This design was run with modified .lib files in place of the original ASAP7 PDK's. Gate delays, capacitances and power were changed (see the excerpt below), so these are not the results of the original ASAP7. The PDK's .lef, .gds and wire RC files are unchanged.

<file path="src/rtl/dfu_boot_sequencer.sv">
// rtl/dfu_boot_sequencer.sv - TinyDFU boot/reset sequencer with autoboot, image select and status LED
// Holds usb_dfu_core in reset, runs the autoboot countdown and drives SB_WARMBOOT plus the LED.
module dfu_boot_sequencer #(
  parameter int CLK_HZ          = 12000000,
  parameter int RESET_CYCLES    = 12000,
  parameter int BOOT_TIMEOUT_S  = 5,
  parameter int NUM_IMAGES      = 4,
  parameter int DEFAULT_IMAGE   = 1,
  parameter int DEBOUNCE_CYCLES = 120000,
  parameter bit LED_ACTIVE_LOW  = 1'b0
) (
  input  logic       clk,
  input  logic       reset_n,
  input  logic [7:0] dfu_state,
  input  logic       dfu_detach,
  input  logic       btn,
  output logic       core_reset,
  output logic [1:0] wb_image,
  output logic       wb_boot,
  output logic       autoboot_on,
  output logic       led
);

  localparam int TIMEOUT_CYC = CLK_HZ * BOOT_TIMEOUT_S;
  localparam int TW = (TIMEOUT_CYC > 1) ? $clog2(TIMEOUT_CYC) : 1;
  localparam int HW = $clog2(RESET_CYCLES + 1);
  localparam int DW = $clog2(DEBOUNCE_CYCLES + 1);
  localparam logic [TW-1:0] TIMER_LOAD = TW'(TIMEOUT_CYC - 1);
  localparam logic [HW-1:0] HOLD_LAST  = HW'(RESET_CYCLES - 1);
  localparam logic [DW-1:0] DB_LAST    = DW'(DEBOUNCE_CYCLES - 1);
  localparam logic [1:0]    IMG_MAX    = 2'(NUM_IMAGES - 1);
  localparam logic [1:0]    IMG_DEF    = 2'(DEFAULT_IMAGE);

  typedef enum logic [1:0] {S_HOLD, S_ARMED, S_MANUAL, S_BOOT} state_e;

  state_e        state_q;
  logic [HW-1:0] hold_cnt_q;
  logic [TW-1:0] timer_q;
  logic [DW-1:0] db_cnt_q;
  logic          btn_s1_q, btn_s2_q, db_state_q, press_q;
  logic [23:0]   lc_q;
  logic          core_reset_q, wb_boot_q, autoboot_q, led_q;
  logic [1:0]    wb_image_q;

  logic       boot_now, blink, busy, led_on, led_d;
  logic [4:0] pwm;
  logic [1:0] img_next;

  always_comb begin
    boot_now = 1'b0;
    if (state_q == S_ARMED || state_q == S_MANUAL)
      boot_now = dfu_detach || (state_q == S_ARMED && timer_q == '0);
    img_next = (wb_image_q == IMG_MAX) ? 2'd1 : wb_image_q + 2'd1;
  end

  always_comb begin
    blink  = (lc_q[22:20] == 3'd3) || (lc_q[22:20] == 3'd5);
    pwm    = lc_q[23] ? lc_q[22:18] : 5'd31 - lc_q[22:18];
    busy   = lc_q[17:13] >= pwm;
    led_on = 1'b0;
    case (state_q)
      S_HOLD: led_on = 1'b0;
      S_BOOT: led_on = 1'b1;
      default: begin
        // While armed, idle/dfuIDLE states flash the selected image number instead.
        if (state_q == S_ARMED && (dfu_state == 8'd0 || dfu_state == 8'd2))
          led_on = lc_q[22:20] < {1'b0, wb_image_q};
        else if (dfu_state == 8'd0)
          led_on = ~blink;
        else if (dfu_state == 8'd2)
          led_on = blink;
        else
          led_on = busy;
      end
    endcase
    led_d = led_on ^ LED_ACTIVE_LOW;
  end

  always_ff @(posedge clk or negedge reset_n) begin
    if (!reset_n) begin
      state_q      <= S_HOLD;
      hold_cnt_q   <= '0;
      timer_q      <= '0;
      db_cnt_q     <= '0;
      btn_s1_q     <= 1'b0;
      btn_s2_q     <= 1'b0;
      db_state_q   <= 1'b0;
      press_q      <= 1'b0;
      lc_q         <= '0;
      core_reset_q <= 1'b1;
      wb_boot_q    <= 1'b0;
      autoboot_q   <= 1'b0;
      wb_image_q   <= IMG_DEF;
      led_q        <= LED_ACTIVE_LOW;
    end else begin
      lc_q     <= lc_q + 24'd1;
      led_q    <= led_d;
      btn_s1_q <= btn;
      btn_s2_q <= btn_s1_q;
      press_q  <= 1'b0;
      if (btn_s2_q != db_state_q) begin
        if (db_cnt_q == DB_LAST) begin
          db_state_q <= btn_s2_q;
          db_cnt_q   <= '0;
          press_q    <= btn_s2_q;
        end else begin
          db_cnt_q <= db_cnt_q + DW'(1);
        end
      end else begin
        db_cnt_q <= '0;
      end

      case (state_q)
        S_HOLD: begin
          if (hold_cnt_q == HOLD_LAST) begin
            core_reset_q <= 1'b0;
            if (BOOT_TIMEOUT_S > 0) begin
              state_q    <= S_ARMED;
              autoboot_q <= 1'b1;
              timer_q    <= TIMER_LOAD;
            end else begin
              state_q <= S_MANUAL;
            end
          end else begin
            hold_cnt_q <= hold_cnt_q + HW'(1);
          end
        end
        S_ARMED, S_MANUAL: begin
          if (boot_now) begin
            state_q    <= S_BOOT;
            wb_boot_q  <= 1'b1;
            autoboot_q <= 1'b0;
          end else begin
            if (state_q == S_ARMED)
              timer_q <= press_q ? TIMER_LOAD : timer_q - TW'(1);
            if (press_q)
              wb_image_q <= img_next;
            if (state_q == S_ARMED && dfu_state > 8'd2) begin
              state_q    <= S_MANUAL;
              autoboot_q <= 1'b0;
            end
          end
        end
        default: ;
      endcase
    end
  end

  assign core_reset  = core_reset_q;
  assign wb_image    = wb_image_q;
  assign wb_boot     = wb_boot_q;
  assign autoboot_on = autoboot_q;
  assign led         = led_q;

endmodule

</file>
<file path="config.mk">
export PLATFORM = asap7
export DESIGN_NAME = dfu_boot_sequencer
export DESIGN_NICKNAME = d
export VERILOG_FILES = /design/src/rtl/dfu_boot_sequencer.sv
export SDC_FILE = /design/constraint.sdc
export NUM_CORES = 1
export LEC_CHECK = 0
export BC_NLDM_LIB_FILES = /design/modified/asap7sc7p5t_AO_RVT_FF_nldm_211120.lib /design/modified/asap7sc7p5t_INVBUF_RVT_FF_nldm_220122.lib /design/modified/asap7sc7p5t_OA_RVT_FF_nldm_211120.lib /design/modified/asap7sc7p5t_SIMPLE_RVT_FF_nldm_211120.lib /design/modified/asap7sc7p5t_SEQ_RVT_FF_nldm_220123.lib
export BUFFER_PORTS_ARGS = -buffer_cell BUFx2_ASAP7_75t_R
export CORE_AREA = 1 1 20.2 10.9
export CORNER = BC
export CTS_CLUSTER_SIZE = 40
export DETAILED_ROUTE_END_ITERATION = 6
export DIE_AREA = 0 0 21.2 11.9
export SYNTH_ARGS = -nofsm -noshare
export SYNTH_HDL_FRONTEND = slang
export SYNTH_SLANG_ARGS = --single-unit
</file>
<file path="constraint.sdc">
# times in ps, capacitances in fF
create_clock -name clk -period 359 [get_ports clk]
set_clock_uncertainty 10 [all_clocks]
set_input_delay 35.9 -clock clk [delete_from_list [all_inputs] [get_ports clk]]
set_output_delay 35.9 -clock clk [all_outputs]
set_load 10 [all_outputs]
</file>
<file path="asap7_excerpts/config.mk">
# From asap7/config.mk (excerpt)
# A value set with ?= is a default, which the design's own settings replace.
export DONT_USE_CELLS          = *x1p*_ASAP7* *xp*_ASAP7*
export DONT_USE_CELLS          += SDF* ICG*
export MIN_ROUTING_LAYER       ?= M2
export MIN_CLK_ROUTING_LAYER   ?= M4
export MAX_ROUTING_LAYER       ?= M7
</file>
<file path="asap7_excerpts/tech.lef">
# From asap7/lef/asap7_tech_1x_201209.lef (excerpt)
LAYER M2
  TYPE ROUTING ;
  DIRECTION HORIZONTAL ;
  WIDTH 0.018 ;
  PITCH 0.045 0.036 ;
END M2
LAYER M3
  TYPE ROUTING ;
  DIRECTION VERTICAL ;
  PITCH 0.036 ;
  WIDTH 0.018 ;
END M3
LAYER M4
  TYPE ROUTING ;
  DIRECTION HORIZONTAL ;
  PITCH 0.048 ;
  WIDTH 0.024 ;
END M4
LAYER M5
  TYPE ROUTING ;
  DIRECTION VERTICAL ;
  PITCH 0.048 ;
  WIDTH 0.024 ;
END M5
LAYER M6
  TYPE ROUTING ;
  DIRECTION HORIZONTAL ;
  PITCH 0.064 ;
  WIDTH 0.032 ;
END M6
LAYER M7
  TYPE ROUTING ;
  DIRECTION VERTICAL ;
  PITCH 0.064 ;
  WIDTH 0.032 ;
  TYPE ROUTING ;
  DIRECTION VERTICAL ;
END M7
# From asap7/lef/asap7sc7p5t_28_R_1x_220121a.lef (excerpt)
SITE asap7sc7p5t
  CLASS CORE ;
  SIZE 0.054 BY 0.270 ;
END asap7sc7p5t
</file>
<file path="asap7_excerpts/setRC.tcl">
# From asap7/setRC.tcl (excerpt)
# Resistance in kohm and capacitance in fF, per um of wire. Final timing uses extracted values instead.
set_layer_rc -layer M2 -resistance 4.62311E-02 -capacitance 1.84542E-01
set_layer_rc -layer M3 -resistance 3.63251E-02 -capacitance 1.53955E-01
set_layer_rc -layer M4 -resistance 2.03083E-02 -capacitance 1.89434E-01
set_layer_rc -layer M5 -resistance 1.93005E-02 -capacitance 1.71593E-01
set_layer_rc -layer M6 -resistance 1.18619E-02 -capacitance 1.76146E-01
set_layer_rc -layer M7 -resistance 1.25311E-02 -capacitance 1.47030E-01
set_wire_rc -signal -resistance 3.23151E-02 -capacitance 1.73323E-01
set_wire_rc -clock -resistance 5.13971E-02 -capacitance 1.44549E-01
</file>
<file path="asap7_excerpts/modified/cells.lib">
/* Modified .lib (not the original ASAP7 values) */
/* Excerpt of the modified library that the flow read. It holds, for a selection of cell families,
   the type with the most instances after synthesis of the first run. Some cells of the worst setup
   path after synthesis of the first run are included. Delay tables are given for some arcs of that
   path, cut to the rows and columns near its slews and loads. Further tables are examples, with
   their first few index points only. All files have the units and conditions of the first. Other
   cells, attributes and tables are omitted. */
/* /design/modified/asap7sc7p5t_AO_RVT_FF_nldm_211120.lib (modified) */
library (asap7sc7p5t_AO_RVT_FF_nldm_211120) {
  delay_model : table_lookup;
  capacitive_load_unit (1,ff);
  leakage_power_unit : "1pW";
  time_unit : "1ps";
  voltage_unit : "1V";
  nom_voltage : 0.77;
  lu_table_template (delay_template_7x7_x1) {
    variable_1 : input_net_transition;
    variable_2 : total_output_net_capacitance;
  }
  cell (AO21x1_ASAP7_75t_R) {
    area : 0.08748;
    leakage_power () {
      value : 33.6262;
    }
    pin (Y) {
      direction : output;
      function : "(A1 * A2) + (B)";
    }
    pin (A1) {
      direction : input;
      capacitance : 0.551807;
    }
    pin (A2) {
      direction : input;
      capacitance : 0.564414;
    }
    pin (B) {
      direction : input;
      capacitance : 0.564672;
    }
  }
  cell (AO31x2_ASAP7_75t_R) {
    area : 0.23328;
    pin (Y) {
      direction : output;
      function : "(A1 * A2 * A3) + (B)";
      timing () {
        related_pin : "A1";
        timing_sense : positive_unate;
        timing_type : combinational;
        cell_rise (delay_template_7x7_x1) {
          index_1 ("20, 40");
          index_2 ("1.44, 2.88, 5.76");
          values ( \
            "23.8611, 27.0299, 32.4664", \
            "28.2615, 31.4767, 37.0054" \
          );
        }
      }
    }
    pin (A1) {
      direction : input;
      capacitance : 1.10058;
    }
    pin (A2) {
      direction : input;
      capacitance : 1.03033;
    }
    pin (A3) {
      direction : input;
      capacitance : 1.02136;
    }
    pin (B) {
      direction : input;
      capacitance : 0.886414;
    }
  }
}
/* /design/modified/asap7sc7p5t_INVBUF_RVT_FF_nldm_220122.lib (modified) */
library (asap7sc7p5t_INVBUF_RVT_FF_nldm_211120) {
  lu_table_template (delay_template_7x7_x1) {
    variable_1 : input_net_transition;
    variable_2 : total_output_net_capacitance;
  }
  cell (BUFx2_ASAP7_75t_R) {
    area : 0.0729;
    leakage_power () {
      value : 31.3123;
    }
    pin (Y) {
      direction : output;
      function : "A";
    }
    pin (A) {
      direction : input;
      capacitance : 0.421241;
    }
  }
  cell (BUFx3_ASAP7_75t_R) {
    area : 0.08748;
    pin (Y) {
      direction : output;
      function : "A";
      timing () {
        related_pin : "A";
        timing_sense : positive_unate;
        timing_type : combinational;
        cell_rise (delay_template_7x7_x1) {
          index_1 ("5, 10, 20");
          index_2 ("5.76, 11.52, 23.04");
          values ( \
            "22.6359, 30.0765, 44.4721", \
            "24.7302, 32.1601, 46.5577", \
            "28.5522, 35.9219, 50.3243" \
          );
        }
      }
    }
    pin (A) {
      direction : input;
      capacitance : 0.506264;
    }
  }
  cell (INVx1_ASAP7_75t_R) {
    area : 0.04374;
    leakage_power () {
      value : 23.1575;
    }
    pin (Y) {
      direction : output;
      function : "!A";
      timing () {
        related_pin : "A";
        timing_sense : negative_unate;
        timing_type : combinational;
        cell_rise (delay_template_7x7_x1) {
          index_1 ("5, 10");
          index_2 ("0.72, 1.44");
          values ( \
            "7.51617, 10.3741", \
            "9.65508, 12.8077" \
          );
        }
      }
    }
    pin (A) {
      direction : input;
      capacitance : 0.519624;
    }
  }
}
/* /design/modified/asap7sc7p5t_OA_RVT_FF_nldm_211120.lib (modified) */
library (asap7sc7p5t_OA_RVT_FF_nldm_211120) {
  lu_table_template (delay_template_7x7_x1) {
    variable_1 : input_net_transition;
    variable_2 : total_output_net_capacitance;
  }
  cell (OA21x2_ASAP7_75t_R) {
    area : 0.10206;
    leakage_power () {
      value : 60.3804;
    }
    pin (Y) {
      direction : output;
      function : "(A1 * B) + (A2 * B)";
    }
    pin (A1) {
      direction : input;
      capacitance : 0.488502;
    }
    pin (A2) {
      direction : input;
      capacitance : 0.512307;
    }
    pin (B) {
      direction : input;
      capacitance : 0.502694;
    }
  }
  cell (OAI21x1_ASAP7_75t_R) {
    area : 0.11664;
    pin (Y) {
      direction : output;
      function : "(!A1 * !A2) + (!B)";
      timing () {
        related_pin : "A2";
        timing_sense : negative_unate;
        timing_type : combinational;
        cell_fall (delay_template_7x7_x1) {
          index_1 ("10, 20, 40");
          index_2 ("1.44, 2.88");
          values ( \
            "12.072, 16.1682", \
            "14.2159, 18.7125", \
            "17.3291, 22.6502" \
          );
        }
      }
    }
    pin (A1) {
      direction : input;
      capacitance : 0.978976;
    }
    pin (A2) {
      direction : input;
      capacitance : 0.852347;
    }
    pin (B) {
      direction : input;
      capacitance : 1.08932;
    }
  }
}
/* /design/modified/asap7sc7p5t_SIMPLE_RVT_FF_nldm_211120.lib (modified) */
library (asap7sc7p5t_SIMPLE_RVT_FF_nldm_250407) {
  lu_table_template (delay_template_7x7) {
    variable_1 : input_net_transition;
    variable_2 : total_output_net_capacitance;
  }
  power_lut_template (power_template_7x7) {
    variable_1 : input_transition_time;
    variable_2 : total_output_net_capacitance;
  }
  cell (AND2x2_ASAP7_75t_R) {
    area : 0.08748;
    cell_leakage_power : 64.8865;
    leakage_power () {
      value : 64.8865;
    }
    pin (Y) {
      direction : output;
      function : "(A * B)";
    }
    pin (A) {
      direction : input;
      capacitance : 0.469387;
    }
    pin (B) {
      direction : input;
      capacitance : 0.478919;
    }
  }
  cell (AND4x2_ASAP7_75t_R) {
    area : 0.11664;
    pin (Y) {
      direction : output;
      function : "(A * B * C * D)";
      timing () {
        related_pin : "D";
        timing_sense : positive_unate;
        timing_type : combinational;
        cell_rise (delay_template_7x7) {
          index_1 ("10, 20");
          index_2 ("2.88, 5.76");
          values ( \
            "49.8107, 58.5974", \
            "51.5328, 60.3164" \
          );
        }
      }
    }
    pin (A) {
      direction : input;
      capacitance : 0.545184;
    }
    pin (B) {
      direction : input;
      capacitance : 0.509323;
    }
    pin (C) {
      direction : input;
      capacitance : 0.507435;
    }
    pin (D) {
      direction : input;
      capacitance : 0.522151;
    }
  }
  cell (MAJx2_ASAP7_75t_R) {
    area : 0.13122;
    cell_leakage_power : 54.277;
    leakage_power () {
      value : 54.277;
    }
    pin (Y) {
      direction : output;
      function : "(A * B) + (A * C) + (B * C)";
      timing () {
        related_pin : "A";
        timing_sense : positive_unate;
        timing_type : combinational;
        cell_rise (delay_template_7x7) {
          index_1 ("5, 10, 20");
          index_2 ("1.44, 2.88");
          values ( \
            "19.0902, 22.0437", \
            "20.7494, 23.6983", \
            "24.0314, 26.9716" \
          );
        }
      }
    }
    pin (A) {
      direction : input;
      capacitance : 0.475264;
    }
    pin (B) {
      direction : input;
      capacitance : 0.900504;
    }
    pin (C) {
      direction : input;
      capacitance : 0.775483;
    }
  }
  cell (NAND2x1_ASAP7_75t_R) {
    area : 0.08748;
    cell_leakage_power : 48.195;
    leakage_power () {
      value : 48.195;
    }
    pin (Y) {
      direction : output;
      function : "(!A) + (!B)";
      timing () {
        related_pin : "A";
        timing_sense : negative_unate;
        timing_type : combinational;
        cell_rise (delay_template_7x7) {
          index_1 ("20, 40, 80");
          index_2 ("0.72, 1.44, 2.88, 5.76");
          values ( \
            "12.6631, 15.1316, 19.3269, 27.2455", \
            "16.9873, 20.1598, 25.6261, 34.4947", \
            "23.3059, 27.4672, 34.6668, 46.2638" \
          );
        }
      }
      internal_power () {
        related_pin : "B";
        rise_power (power_template_7x7) {
          index_1 ("5, 10");
          index_2 ("0.72, 1.44");
          values ( \
            "0.341869, 0.373774", \
            "0.311805, 0.339486" \
          );
        }
      }
    }
    pin (A) {
      direction : input;
      capacitance : 0.820025;
    }
    pin (B) {
      direction : input;
      capacitance : 0.821218;
    }
  }
  cell (NOR2x1_ASAP7_75t_R) {
    area : 0.08748;
    cell_leakage_power : 25.6888;
    leakage_power () {
      value : 25.6888;
    }
    pin (Y) {
      direction : output;
      function : "(!A * !B)";
      timing () {
        related_pin : "A";
        timing_sense : negative_unate;
        timing_type : combinational;
        cell_rise (delay_template_7x7) {
          index_1 ("5, 10, 20");
          index_2 ("0.72, 1.44, 2.88");
          values ( \
            "7.41358, 9.47765, 13.5147", \
            "8.74522, 10.8752, 14.9324", \
            "10.4608, 13.0003, 17.5085" \
          );
        }
      }
    }
    pin (A) {
      direction : input;
      capacitance : 1.05676;
    }
    pin (B) {
      direction : input;
      capacitance : 1.07106;
    }
  }
  cell (OR3x1_ASAP7_75t_R) {
    area : 0.08748;
    cell_leakage_power : 46.5963;
    leakage_power () {
      value : 46.5963;
    }
    pin (Y) {
      direction : output;
      function : "(A) + (B) + (C)";
      timing () {
        related_pin : "A";
        timing_sense : positive_unate;
        timing_type : combinational;
        cell_rise (delay_template_7x7) {
          index_1 ("5, 10, 20");
          index_2 ("0.72, 1.44, 2.88");
          values ( \
            "10.5847, 12.7901, 16.9237", \
            "12.0757, 14.2839, 18.4256", \
            "14.1124, 16.3524, 20.5508" \
          );
        }
      }
    }
    pin (A) {
      direction : input;
      capacitance : 0.699454;
    }
    pin (B) {
      direction : input;
      capacitance : 0.65611;
    }
    pin (C) {
      direction : input;
      capacitance : 0.691507;
    }
  }
  cell (TIEHIx1_ASAP7_75t_R) {
    area : 0.04374;
    cell_leakage_power : 0.605392;
    leakage_power () {
      value : 0.605392;
    }
    pin (H) {
      direction : output;
      function : "1";
    }
  }
  cell (XOR2x2_ASAP7_75t_R) {
    area : 0.16038;
    cell_leakage_power : 63.088;
    leakage_power () {
      value : 63.088;
    }
    pin (Y) {
      direction : output;
      function : "(A * !B) + (!A * B)";
      timing () {
        related_pin : "A";
        timing_sense : non_unate;
        timing_type : combinational;
        cell_rise (delay_template_7x7) {
          index_1 ("5, 10");
          index_2 ("1.44, 2.88");
          values ( \
            "28.3998, 31.5782", \
            "30.2038, 33.3873" \
          );
        }
      }
      internal_power () {
        related_pin : "B";
        rise_power (power_template_7x7) {
          index_1 ("5, 10");
          index_2 ("1.44, 2.88, 5.76");
          values ( \
            "1.26019, 1.27335, 1.29507", \
            "1.24826, 1.26408, 1.28126" \
          );
        }
      }
    }
    pin (A) {
      direction : input;
      capacitance : 1.04562;
    }
    pin (B) {
      direction : input;
      capacitance : 1.13583;
    }
  }
}
/* /design/modified/asap7sc7p5t_SEQ_RVT_FF_nldm_220123.lib (modified) */
library (asap7sc7p5t_SEQ_RVT_FF_nldm_220123) {
  lu_table_template (delay_template_7x7) {
    variable_1 : input_net_transition;
    variable_2 : total_output_net_capacitance;
  }
  power_lut_template (passive_power_template_7x1) {
    variable_1 : input_transition_time;
  }
  cell (DFFASRHQNx1_ASAP7_75t_R) {
    area : 0.37908;
    leakage_power () {
      value : 146.817;
    }
    pin (QN) {
      direction : output;
      function : "IQN";
      timing () {
        related_pin : "CLK";
        timing_sense : non_unate;
        timing_type : rising_edge;
        cell_rise (delay_template_7x7) {
          index_1 ("5, 10");
          index_2 ("0.72, 1.44");
          values ( \
            "44.3327, 48.571", \
            "46.1508, 50.4012" \
          );
        }
      }
    }
    pin (CLK) {
      direction : input;
      capacitance : 0.548436;
      internal_power () {
        when : "(!D * !RESETN * !SETN * !QN)";
        rise_power (passive_power_template_7x1) {
          index_1 ("5, 10, 20");
          values ( \
            "0.34788, 0.342846, 0.337971" \
          );
        }
      }
    }
    pin (D) {
      direction : input;
      capacitance : 0.679538;
    }
    pin (RESETN) {
      direction : input;
      capacitance : 0.875171;
    }
    pin (SETN) {
      direction : input;
      capacitance : 1.26926;
    }
    ff (IQN,IQNN) {
      clear : "!SETN";
      clocked_on : "CLK";
      next_state : "!D";
      preset : "!RESETN";
    }
  }
}
</file>
Results with the modified .lib:
### After elaboration in Yosys (flattened, before gate mapping)

Cells that the tools add are included.

| operators by class | value |
|---|---|
| shift operators | 0 |
| reductions and logical operators | 19 |
| add/subtract/negate cells | 6 |
| divide/modulo/power cells | 0 |
| eq/ne operators | 14 |
| multipliers | 0 |
| order comparisons | 3 |
| muxes and demuxes | 24 |
| bitwise logic cells | 3 |

Operators with widths:

| cell | number |
|---|---|
| two-way mux 26 bit | 4 |
| one-hot mux 26 bit (2 select lines) | 1 |
| two-way mux 17 bit | 2 |
| zero test 26 bit | 1 |
| subtractor 26 x 1 -> 26 bit (second input constant) | 1 |
| adder 24 x 1 -> 24 bit (second input constant) | 1 |
| adder 17 x 1 -> 17 bit (second input constant) | 1 |
| == test 17 bit (second input constant) | 1 |
| adder 14 x 1 -> 14 bit (second input constant) | 1 |
| == test 14 bit (second input constant) | 1 |
| two-way mux 1 bit | 9 |
| == test 8 x 2 -> 1 bit (second input constant) | 1 |
| > comparator 8 x 2 -> 1 bit (second input constant) | 1 |
| zero test 8 bit | 1 |
| two-way mux 2 bit | 4 |
| AND reduction 2 bit | 4 |
| == test 2 bit (second input constant) | 3 |
| != test 2 bit (second input constant) | 3 |
| AND reduction 3 bit | 2 |
| >= comparator 5 bit | 1 |
| two-way mux 5 bit | 1 |
| subtractor 5 bit (first input constant) | 1 |
| logical OR 1 bit | 4 |
| one-hot mux 1 bit (2 select lines) | 2 |
| 14 further kinds | 18 |

| storage, ports and cells | value |
|---|---|
| output and inout bits | 6 |
| ROM bits | 0 |
| memories | 0 |
| bits of input ports | 12 |
| latch bits | 0 |
| bits in writable memories | 0 |
| flip-flop bits (word level) | 93 |

### Longest topological paths before layout

Gate-level depths: netlist of the first run.

| depth | value |
|---|---|
| depth in word-level cells | 7 |
| mapped depth | 8 |

### Least setup slack after synthesis of the first run

OpenSTA, ideal clock, no wires.

| path | value |
|---|---|
| path kind | reg2reg |
| from | register timer_q[0] |
| to | register timer_q[25] |
| cell stages (with the launch flop) | 9 |
| path slack | 20.3 ps |
| path buffers | 2 |
| period minus slack after synthesis | 338.7 ps |
| data required time | 331.1 ps |
| data arrival time | 310.8 ps |
| setup time | 17.9 ps |
| cells stage by stage | DFFASRHQNx1 BUFx4f AND4x2 AND5x2 AO31x2 OAI21x1 NAND2x1 BUFx3 OA21x2 |

| on the way | value |
|---|---|
| word-level cells in the longest chain between the ends | 6 |
| elaborated cells on any way between the ends | 11 |

RTL lines:

| element | RTL line | source |
|---|---|---|
| from (decl) | 38 | `logic [TW-1:0] timer_q;` |
| from (signal assigned) | 135 | `timer_q <= press_q ? TIMER_LOAD : timer_q - TW'(1);` |
| parallel branches: the longest is 6 deep, another holds subtractor 26 x 1 -> 26 bit | n/a |  |

Several ways; the timed one is not identified. The select of a mux whose other input is x is not followed.
A chain may end at the register's enable or synchronous reset.

### Worst setup path in the final report of the first run

| path | value |
|---|---|
| from | register timer_q[2] |
| to | register timer_q[14] |

The elaborated chain is that of the path after synthesis.

### Cells and area after synthesis of the first run, for the excerpt's cell types

Instances and area:

| cell type | number | area of all instances (µm²) |
|---|---|---|
| DFFASRHQNx1 | 93 | 35.254 |
| NAND2x1 | 38 | 3.324 |
| INVx1 | 33 | 1.443 |
| OR3x1 | 29 | 2.537 |
| AND2x2 | 26 | 2.274 |
| XOR2x2 | 25 | 4.010 |
| AO21x1 | 21 | 1.837 |
| OA21x2 | 19 | 1.939 |
| OAI21x1 | 18 | 2.100 |
| BUFx2 | 15 | 1.094 |
| NOR2x1 | 12 | 1.050 |
| BUFx3 | 3 | 0.262 |
| MAJx2 | 2 | 0.262 |
| AO31x2 | 1 | 0.233 |
| AND4x2 | 1 | 0.117 |
| TIEHIx1 | 1 | 0.044 |
| other types (20) | 112 | 13.180 |
| all cells | 449 | 70.961 |

### Cell delays on the worst setup path before layout of the first run

OpenSTA, ideal clock, no wires.

| start of the path | value |
|---|---|
| path kind | reg2reg |
| clock arrival at the launching flip-flop | 0.0 ps |

Arcs:

| cell type | arc | edge in and out | slew at the input (ps) | load capacitance (fF) | arc delay (ps) | arrival at the output (ps) |
|---|---|---|---|---|---|---|
| DFFASRHQNx1 | CLK->QN | rise->rise | 0.0 | 0.80 | 43.0 | 43.0 |
| BUFx4f | A->Y | rise->rise | 16.8 | 4.75 | 24.0 | 67.0 |
| AND4x2 | D->Y | rise->rise | 14.7 | 5.05 | 57.2 | 124.2 |
| AND5x2 | C->Y | rise->rise | 38.3 | 3.99 | 60.9 | 185.1 |
| AO31x2 | A1->Y | rise->rise | 33.1 | 4.70 | 33.4 | 218.6 |
| OAI21x1 | A2->Y | rise->fall | 23.6 | 2.72 | 18.9 | 237.5 |
| NAND2x1 | A->Y | fall->rise | 26.4 | 1.48 | 16.9 | 254.3 |
| BUFx3 | A->Y | rise->rise | 18.8 | 6.67 | 29.3 | 283.6 |
| OA21x2 | A1->Y | rise->rise | 23.3 | 0.68 | 27.2 | 310.8 |

| end of the path | value |
|---|---|
| data arrival time | 310.8 ps |
| data required time | 331.1 ps |
| path slack | 20.3 ps |

Results with the modified .lib:
==> impl_metrics.py, run 1 <==
metrics = {
    "run_status": {
        "status": "finished, final reports clean",
    },
    "critical_path": {
        "cp_data_required_time_ps": 399,
        "slowest_delay_ps": 63,
        "crit_slowest_cell": "DFFASRHQNx1",
        "path_depth": 7,
        "path_buf_inv": 1,
        "arrival_ps": 385,
        "critical_path_class": "reg -> reg",
        "startpoint_type": "flip-flop",
        "reg2regPathDepth": 7,
        "worst_setup_path_end_kind": "flip-flop",
        "path_cells": "AND4x2 > AND5x2 > AO31x2 > OAI21x1 > BUFx3 > OA21x2 > OAI22x1",
        "critPathMaxFanout": 13,
        "crit_family": "simple AND/OR/NAND/NOR gates",
        "worst-r2r-setup-slack_ps": 14,
    },
    "synth": {
        "syn_inst": 449,
        "yosysTopAreaCell": "DFFASRHQNx1",
        "avgSynthCellArea_sq_um": 0.158,
        "synth_area_sq_um": 71.0,
        "yosysSeqAreaShare": 0.497,
        "synthTopCellsByArea": "DFFASRHQNx1, XOR2x2, NAND2x1",
        "synth_cell_types": 36,
        "synth_top_area_share": 0.497,
        "ys_warn_count": 1,
        "ys_ff_latch": 93,
    },
    "timing": {
        "fin_tns_setup_ps": 0,
        "rsz0062_at_grt": "false",
        "fin_ws_ps": 14.1,
        "slew_headroom": 0.380,
        "max_freq_ghz": 2.90,
        "timing.final.crit_share": 0.961,
        "hold_viol": 0,
        "drv_slew": 0,
        "finalCriticalPeriod_ps": 345,
        "tightest_slew_ps": 198,
        "setup_viol": 0,
    },
    "finish": {
        "mostFrequentLayoutCells": "DFFASRHQNx1, TIEHIx1, NAND2x1",
        "nets": 589,
        "layout-drive-gt1-share": 0.296,
        "n_antenna_cell": 0,
        "final_cell_area_sq_um": 80.9,
        "areaGrowthSynthToFinish_pct": 14.0,
    },
    "global_route": {
        "grtUsageTotal": 0.0632,
        "grt_start_max_net_pins": 36,
        "grt_pass1_wl_mm": 2.05,
        "grt_pass1_vias": 4108,
        "grt_overflow": 0,
    },
    "power": {
        "leakagePower_nw": 24.3,
        "power_frac_seq": 0.514,
        "power_frac_clock": 0.419,
        "p_int_mw": 0.328,
        "ir_drop_uv": 2700,
        "switching_share": 0.353,
        "combPwrFrac": 0.067,
        "switching_power_mw": 0.179,
        "pwr_density_cell_nw_per_um2": 6270,
    },
    "floorplanning": {
        "io-pin-count": 18,
        "die_h_um": 11.9,
        "fp.dieW_um": 21.2,
        "rows": 36,
        "initial_core_util": 0.381,
        "die_area_sq_um": 252,
        "coreArea_sq_um": 186,
    },
    "detailed_routing": {
        "num_vias": 4518,
        "drc": 0,
        "dr.first_iter.drc_count": 132,
        "drt_first_pass_iters": 3,
        "vias_per_cell": 6.91,
        "routed_wl_mm": 1.25,
        "wl_per_cell_um": 1.90,
        "ant_nets": 0,
    },
    "clock_tree": {
        "path_clk_slew_ps": 32,
        "root_buffer": "BUFx4",
        "h-tree-depth": 3,
        "cts_buffer_depth": 2,
        "numCtsBuffers": 9,
        "post_cts_resized": 0,
        "clkSinkCount": 93,
        "clkLatencyLatePin_ps": 71,
        "cts_tree": "done",
    },
    "placed_design": {
        "dp_slack_ps": 22.2,
        "gp_congestion": 0.551,
        "io_buffer_count": 17,
        "hpwl_um": 892,
        "placed_cell_area_sq_um": 78.3,
    },
    "flow_run": {
        "cap_violations": 0,
    },
    "min_path": {
        "hold_path.class": "in -> reg",
        "hold_path_depth": 4,
    },
}
[registers in the layout, summed over array words and instances, names as in the netlist]
| register | count |
|---|---|
| timer_q | 26 |
| lc_q | 24 |
| db_cnt_q | 17 |
| hold_cnt_q | 14 |
| state_q | 2 |
| wb_image | 2 |
| autoboot_on | 1 |
| btn_s1_q | 1 |
| btn_s2_q | 1 |
| core_reset | 1 |
| db_state_q | 1 |
| led | 1 |
| press_q | 1 |
| wb_boot | 1 |
[synthesized netlist by cell type (all sizes together)]
cell type,number
OAI21,18
XOR2,25
AO31,1
AND2,27
TIEHI,1
BUF,20
OR4,13
OA211,2
AO222,1
AOI211,1
OA22,5
AND4,6
DFFASRHQN,93
AND5,4
OR2,10
MAJ,2
NOR2,12
AND3,24
NAND2,38
AO32,2
AOI22,5
OA21,19
AOI21,9
XNOR2,15
INV,33
OAI22,4
OR3,29
AO21,24
OR5,6
[per-stage QoR]
step	power (mW)	util	hold slack, ps	cells
2_1_floorplan	0.287	-	-5.05	541
3_3_place_gp	0.300	0.420	29.8	627
3_5_place_dp	0.301	0.420	29.8	627
4_1_cts	0.513	0.434	2.07	654
5_1_grt	0.526	0.434	1.60	654
6_report	0.507	0.434	4.78	654
[layout make-up]
| type | instances | area (sq um) |
|---|---|---|
| Sequential cell | 93 | 35.3 |
| Clock inverter | 7 | 0.933 |
| Multi-Input combinational cell | 302 | 32.6 |
| Fill cell | 881 | 105 |
| Inverter | 33 | 1.44 |
| Tap cell | 72 | 2.10 |
| Timing Repair Buffer | 45 | 3.60 |
| Tie cell | 93 | 4.07 |
| Clock buffer | 9 | 0.919 |
[routing by layer]
layer | track usage | vias to the layer above | wire length [um]
M7 | 0 | - | 0
M6 | 0 | 0 | 0
M5 | 0.00895 | 0 | 12
M4 | 0.0223 | 14 | 102
M3 | 0.107 | 215 | 525
M2 | 0.172 | 2591 | 604
M1 | - | 1698 | -
[power by group through the flow]
stage / logic [mW] / clock network (mW) / registers [mW]
3_5_place_dp: 0.0319 / 0 / 0.269
4_1_cts: 0.0338 / 0.219 / 0.260
2_1_floorplan: 0.0188 / 0 / 0.268
6_report: 0.0340 / 0.213 / 0.260
5_1_grt: 0.0365 / 0.229 / 0.261
3_3_place_gp: 0.0316 / 0 / 0.269
[repair_timing]
item | 4_1_cts | 5_1_grt
endpoints found under the hold margin | 40 | 0
setup buffers | 0 | 0
hold buffers | 11 | 0
[tightest hold or removal path: cells and delay by family]
| family | cells | cell delay [ps] |
|---|---|---|
| buffers and inverters | 4 | 67 |
[cells by family after synthesis]
family / synth area share
simple gates: 0.220
flops: 0.497
compound gates: 0.145
buf+inv: 0.0431
xor+xnor: 0.0904
fa+ha+maj: 0.00370
other cells: 0.000616
[worst paths after layout]
check,to,startpoint
worst max-delay path,timer_q[14],timer_q[2]
worst min-delay path,btn_s1_q,btn
worst max register to register,timer_q[14],timer_q[2]
worst min register to register,btn_s2_q,btn_s1_q
max in group asynchronous,timer_q[15],reset_n
min in group asynchronous,core_reset,reset_n
Note: power is estimated with default switching activity, not from simulation.
==> run 2: changes to the inputs <==
Settings changed: REMOVE_ABC_BUFFERS from default to 1.
Clock period 359 ps to 390 ps, I/O delays scaled along.
Results with the modified .lib:
==> run 2 against run 1 <==
- core utilization down 0.61 points
- die area is the same
- sequential share of layout area up 0.62 points
- first-iteration DRC count down 27%
- final area decreased by 1.4%
- critical path type unchanged
- largest cell class unchanged
- largest power group unchanged
==> impl_metrics.py, run 2 (same netlist as run 1, synthesis figures left out) <==
metrics = {
    "run_status": {
        "status": "finished, final reports clean",
    },
    "global_route": {
        "grt_use_m3": 0.0999,
        "grtUsageTotal": 0.0595,
        "grt_overflow": 0,
        "grt_busiest_layer": "M2",
        "use_m2": 0.162,
        "grt_pass1_vias": 3903,
        "grt_start_max_net_pins": 51,
        "m4_usage": 0.0212,
        "grt_pass1_wl_mm": 1.93,
    },
    "placed_design": {
        "gp_congestion": 0.547,
        "placed_cell_area_sq_um": 77.6,
        "hpwl_um": 841,
        "io_buffer_count": 17,
    },
    "timing": {
        "rsz0062_at_grt": "false",
        "drv_slew": 0,
        "tightest_slew_ps": 200,
        "setup_viol": 0,
        "timing.final.crit_share": 0.933,
        "whs_ps": 2.34,
        "max_freq_ghz": 2.75,
        "finalCriticalPeriod_ps": 364,
        "slew_headroom": 0.376,
        "hold_viol": 0,
    },
    "detailed_routing": {
        "routed_wl_mm": 1.17,
        "drt_first_pass_iters": 3,
        "dr.first_iter.drc_count": 97,
        "ant_nets": 0,
        "vias_per_cell": 6.90,
        "dr_wl_m3_um": 497,
        "drc": 0,
        "m4_length_um": 96,
        "wl_per_cell_um": 1.83,
        "m2Wirelength_um": 565,
        "num_vias": 4420,
    },
    "critical_path": {
        "reg2reg_to": "timer_q[12]",
        "crit_end": "timer_q[12]",
        "reg2regPathDepth": 7,
        "worst-r2r-setup-slack_ps": 26,
        "startpoint_type": "flip-flop",
        "critPathMaxFanout": 17,
        "cp-startpoint": "timer_q[2]",
        "worst_setup_path_end_kind": "flip-flop",
        "critical_path_class": "reg -> reg",
        "cp_data_required_time_ps": 431,
        "r2r_start": "timer_q[2]",
        "arrival_ps": 405,
    },
    "finish": {
        "layout-drive-gt1-share": 0.281,
        "areaGrowthSynthToFinish_pct": 12.4,
        "final_cell_area_sq_um": 79.8,
        "nets": 577,
        "reg_top3": "timer_q (26), lc_q (24), db_cnt_q (17)",
        "n_antenna_cell": 0,
        "mostFrequentLayoutCells": "DFFASRHQNx1, TIEHIx1, NAND2x1",
        "largest_reg_flops": 26,
        "final_core_util": 0.428,
        "regMostFlops": "timer_q",
    },
    "clock_tree": {
        "path_clk_slew_ps": 31,
        "postCtsSetupRepairBufs": 0,
        "clkSinkCount": 93,
        "cts_tree": "done",
        "h-tree-depth": 3,
        "clkLatencyLatePin_ps": 71,
        "cts_hold_buf": 6,
        "numCtsBuffers": 9,
        "post_cts_resized": 0,
        "root_buffer": "BUFx4",
        "cts_buffer_depth": 2,
    },
    "flow_run": {
        "cap_violations": 0,
    },
    "floorplanning": {
        "coreArea_sq_um": 186,
        "initial_core_util": 0.381,
        "fp.dieW_um": 21.2,
        "rows": 36,
        "die_h_um": 11.9,
        "die_area_sq_um": 252,
        "io-pin-count": 18,
    },
    "min_path": {
        "hold_path.class": "in -> reg",
    },
    "power": {
        "leakagePower_nw": 23.7,
        "ir_drop_uv": 1760,
        "pwr_density_cell_nw_per_um2": 5670,
        "power_mw": 0.453,
    },
}
[run 2: layer usage]
metal	vias to the layer above	share of wire
M1	1673	-
M2	2522	0.48
M3	205	0.42
M4	20	0.082
M5	0	0.012
M6	0	0
M7	-	0
[run 2: worst max-delay path, stage by stage, from the launching register on]
cell and delay [ps]:
DFFASRHQNx1 62, AND4x2 51, AND5x2 61, AO31x2 37, OAI21x1 27, BUFx3 46, OA21x2 31, OAI22x1 15
[run 2: layout make-up]
type | instances | area (sq um)
tie cells | 93 | 4.07
clock buffers | 9 | 0.919
flip-flops and latches | 93 | 35.3
well taps | 72 | 2.10
multi-input cells | 302 | 32.6
clock inverters | 6 | 0.787
inverters | 33 | 1.44
fillers | 887 | 107
repair buffers | 33 | 2.61
[run 2: report_power, final]
part           total (mW)  switching [mW]  internal (mW)  leakage [nW]
Sequential          0.240         0.00205          0.238          7.77
Clock               0.183           0.132         0.0514         0.568
Combinational      0.0296          0.0228        0.00681          15.4
Total               0.453           0.156          0.296          23.7
[run 2: stage by stage]
stage / TNS, ps / worst slack, ps / cells
after floorplan: -29.6 / -7.12 / 521
after global placement: 0 / 39.9 / 619
after detailed placement: 0 / 33.9 / 619
after CTS: 0 / 28.0 / 640
after global routing: 0 / 14.8 / 641
final: 0 / 26.2 / 641
[run 2: how the worst min path moves through the flow]
stage	start	endpoint	slack [ps]	depth (start not counted)
after floorplan	reset_n	core_reset	-2	0
after global placement	btn_s1_q	btn_s2_q	31	1
after global routing	dfu_state[1]	state_q[1]	1	4
after detailed placement	btn_s1_q	btn_s2_q	32	1
final	dfu_state[1]	state_q[1]	2	4
after CTS	dfu_state[1]	state_q[1]	0.4	4
==> run 3: changes to the inputs <==
Clock period 390 ps to 402 ps, I/O delays scaled along.
Results with the modified .lib:
==> run 3 against run 2 <==
- core utilization down 0.17 points
- final area down 0.40%
- clock-buffer cell count unchanged
- hold slack better by 1.8 ps
- sequential power down 3%
- combinational power down 3%
- non-clock buffer count unchanged
- wire length about the same
- register-to-register slack better by 6 ps
==> impl_metrics.py, run 3 (same netlist as run 1, synthesis figures left out) <==
metrics = {
    "timing": {
        "slew_headroom": 0.612,
        "finalCriticalPeriod_ps": 370,
        "fin_tns_setup_ps": 0,
        "rsz0062_at_grt": "false",
        "max_freq_ghz": 2.70,
        "setup_viol": 0,
        "drv_slew": 0,
        "fin_ws_ps": 32.2,
        "hold_viol": 0,
        "timing.final.crit_share": 0.920,
        "tightest_slew_ps": 124,
    },
    "critical_path": {
        "cp_common_cell": "AND5x1",
        "r2r_start": "timer_q[12]",
        "cp-startpoint": "timer_q[12]",
        "arrival_ps": 410,
        "startpoint_type": "flip-flop",
        "worst-r2r-setup-slack_ps": 32,
        "path_depth": 7,
        "critical_path_class": "reg -> reg",
        "slowest_delay_ps": 66,
        "worst_setup_path_end_kind": "flip-flop",
        "reg2regPathDepth": 7,
        "critPathMaxFanout": 15,
        "crit_slowest_cell": "DFFASRHQNx1",
        "path_buf_inv": 1,
        "reg2reg_to": "timer_q[19]",
        "crit_end": "timer_q[19]",
        "cp_data_required_time_ps": 442,
        "crit_family": "simple AND/OR/NAND/NOR gates",
        "path_cells": "AND5x1 > AND5x1 > AO31x2 > OAI21x1 > BUFx3 > OA21x2 > OAI22x1",
    },
    "power": {
        "power_mw": 0.428,
        "ir_drop_uv": 2010,
        "leakagePower_nw": 23.6,
        "pwr_density_cell_nw_per_um2": 5390,
    },
    "clock_tree": {
        "path_clk_slew_ps": 30,
        "cts_tree": "done",
        "post_cts_resized": 0,
        "clkSinkCount": 93,
        "clkLatencyLatePin_ps": 69,
        "root_buffer": "BUFx4",
        "cts_buffer_depth": 2,
        "numCtsBuffers": 9,
        "h-tree-depth": 3,
    },
    "min_path": {
        "hold_path_depth": 4,
        "hold_start": "dfu_detach",
        "hold_path.class": "in -> reg",
    },
    "placed_design": {
        "hpwl_um": 845,
        "placed_cell_area_sq_um": 77.5,
        "io_buffer_count": 17,
        "dp_slack_ps": 38.0,
        "gp_congestion": 0.543,
    },
    "detailed_routing": {
        "vias_per_cell": 6.95,
        "num_vias": 4456,
        "routed_wl_mm": 1.17,
        "m4_length_um": 94,
        "drc": 0,
        "dr_wl_m3_um": 498,
        "ant_nets": 0,
        "m2Wirelength_um": 566,
        "wl_per_cell_um": 1.83,
        "dr.first_iter.drc_count": 146,
        "drt_first_pass_iters": 4,
    },
    "floorplanning": {
        "die_h_um": 11.9,
        "initial_core_util": 0.381,
        "die_area_sq_um": 252,
        "coreArea_sq_um": 186,
        "rows": 36,
        "fp.dieW_um": 21.2,
        "io-pin-count": 18,
    },
    "global_route": {
        "grt_pass1_vias": 3994,
        "grt_overflow": 0,
        "grtUsageTotal": 0.0595,
        "grt_pass1_wl_mm": 1.94,
        "grt_start_max_net_pins": 39,
    },
    "finish": {
        "reg_top3": "timer_q (26), lc_q (24), db_cnt_q (17)",
        "mostFrequentLayoutCells": "DFFASRHQNx1, TIEHIx1, NAND2x1",
        "regMostFlops": "timer_q",
        "fillCellCount": 877,
        "final_core_util": 0.426,
        "largest_reg_flops": 26,
        "nets": 577,
        "final_cell_area_sq_um": 79.5,
        "n_antenna_cell": 0,
        "areaGrowthSynthToFinish_pct": 12.0,
        "layout-drive-gt1-share": 0.279,
    },
    "flow_run": {
        "cap_violations": 0,
    },
    "run_status": {
        "status": "finished, final reports clean",
    },
}
run 3: changes by cell type in the layout (fill, tap and decap cells not counted), sizes merged:
cell     change
INV          +1
CKINVDC      -1
run 3: layout make-up:
cell class                      instances  area, sq um  area share
Timing Repair Buffer                   33         2.60      0.0327
Clock buffer                            9        0.919      0.0116
Clock inverter                          6        0.481     0.00606
Sequential cell                        93         35.3       0.444
Multi-Input combinational cell        302         32.6       0.410
Tie cell                               93         4.07      0.0512
Tap cell                               72         2.10      0.0264
Inverter                               33         1.44      0.0182
run 3: metal layers:
metal / GRT usage / share of wire / vias to the layer above
M7: 0 / 0 / -
M6: 0 / 0 / 0
M5: 0.0103 / 0.010 / 2
M4: 0.0176 / 0.080 / 17
M3: 0.100 / 0.42 / 198
M2: 0.164 / 0.48 / 2566
M1: - / - / 1673
run 3: through the flow:
stage | std cells | hold slack (ps)
CTS | 640 | 0.760
finish | 641 | 4.10
global placement | 618 | 30.9
floorplan | 521 | -0.750
detailed placement | 618 | 31.1
global route | 641 | 2.76
run 3: worst min path at each step:
| stage | end |
|---|---|
| after floorplan | core_reset |
| after global placement | btn_s2_q |
| after detailed placement | btn_s2_q |
| after CTS | state_q[1] |
| after global routing | state_q[1] |
| final | state_q[0] |
run 3: where the power goes:
part           total, mW  switching, mW  internal (mW)
logic             0.0288         0.0221        0.00663
registers          0.233        0.00192          0.231
clock network      0.167          0.121         0.0462
run 3: worst reg2reg max path, stage delays in order (launching register included):
cell and delay, ps:
DFFASRHQNx1 66, AND5x1 60, AND5x1 59, AO31x2 33, OAI21x1 30, BUFx3 46, OA21x2 33, OAI22x1 15
run 3: what timing repair did:
action / 4_1_cts / 5_1_grt
hold buffers: 7 / 1
setup buffers: 0 / 0
endpoints found under the hold margin: 28 / 1
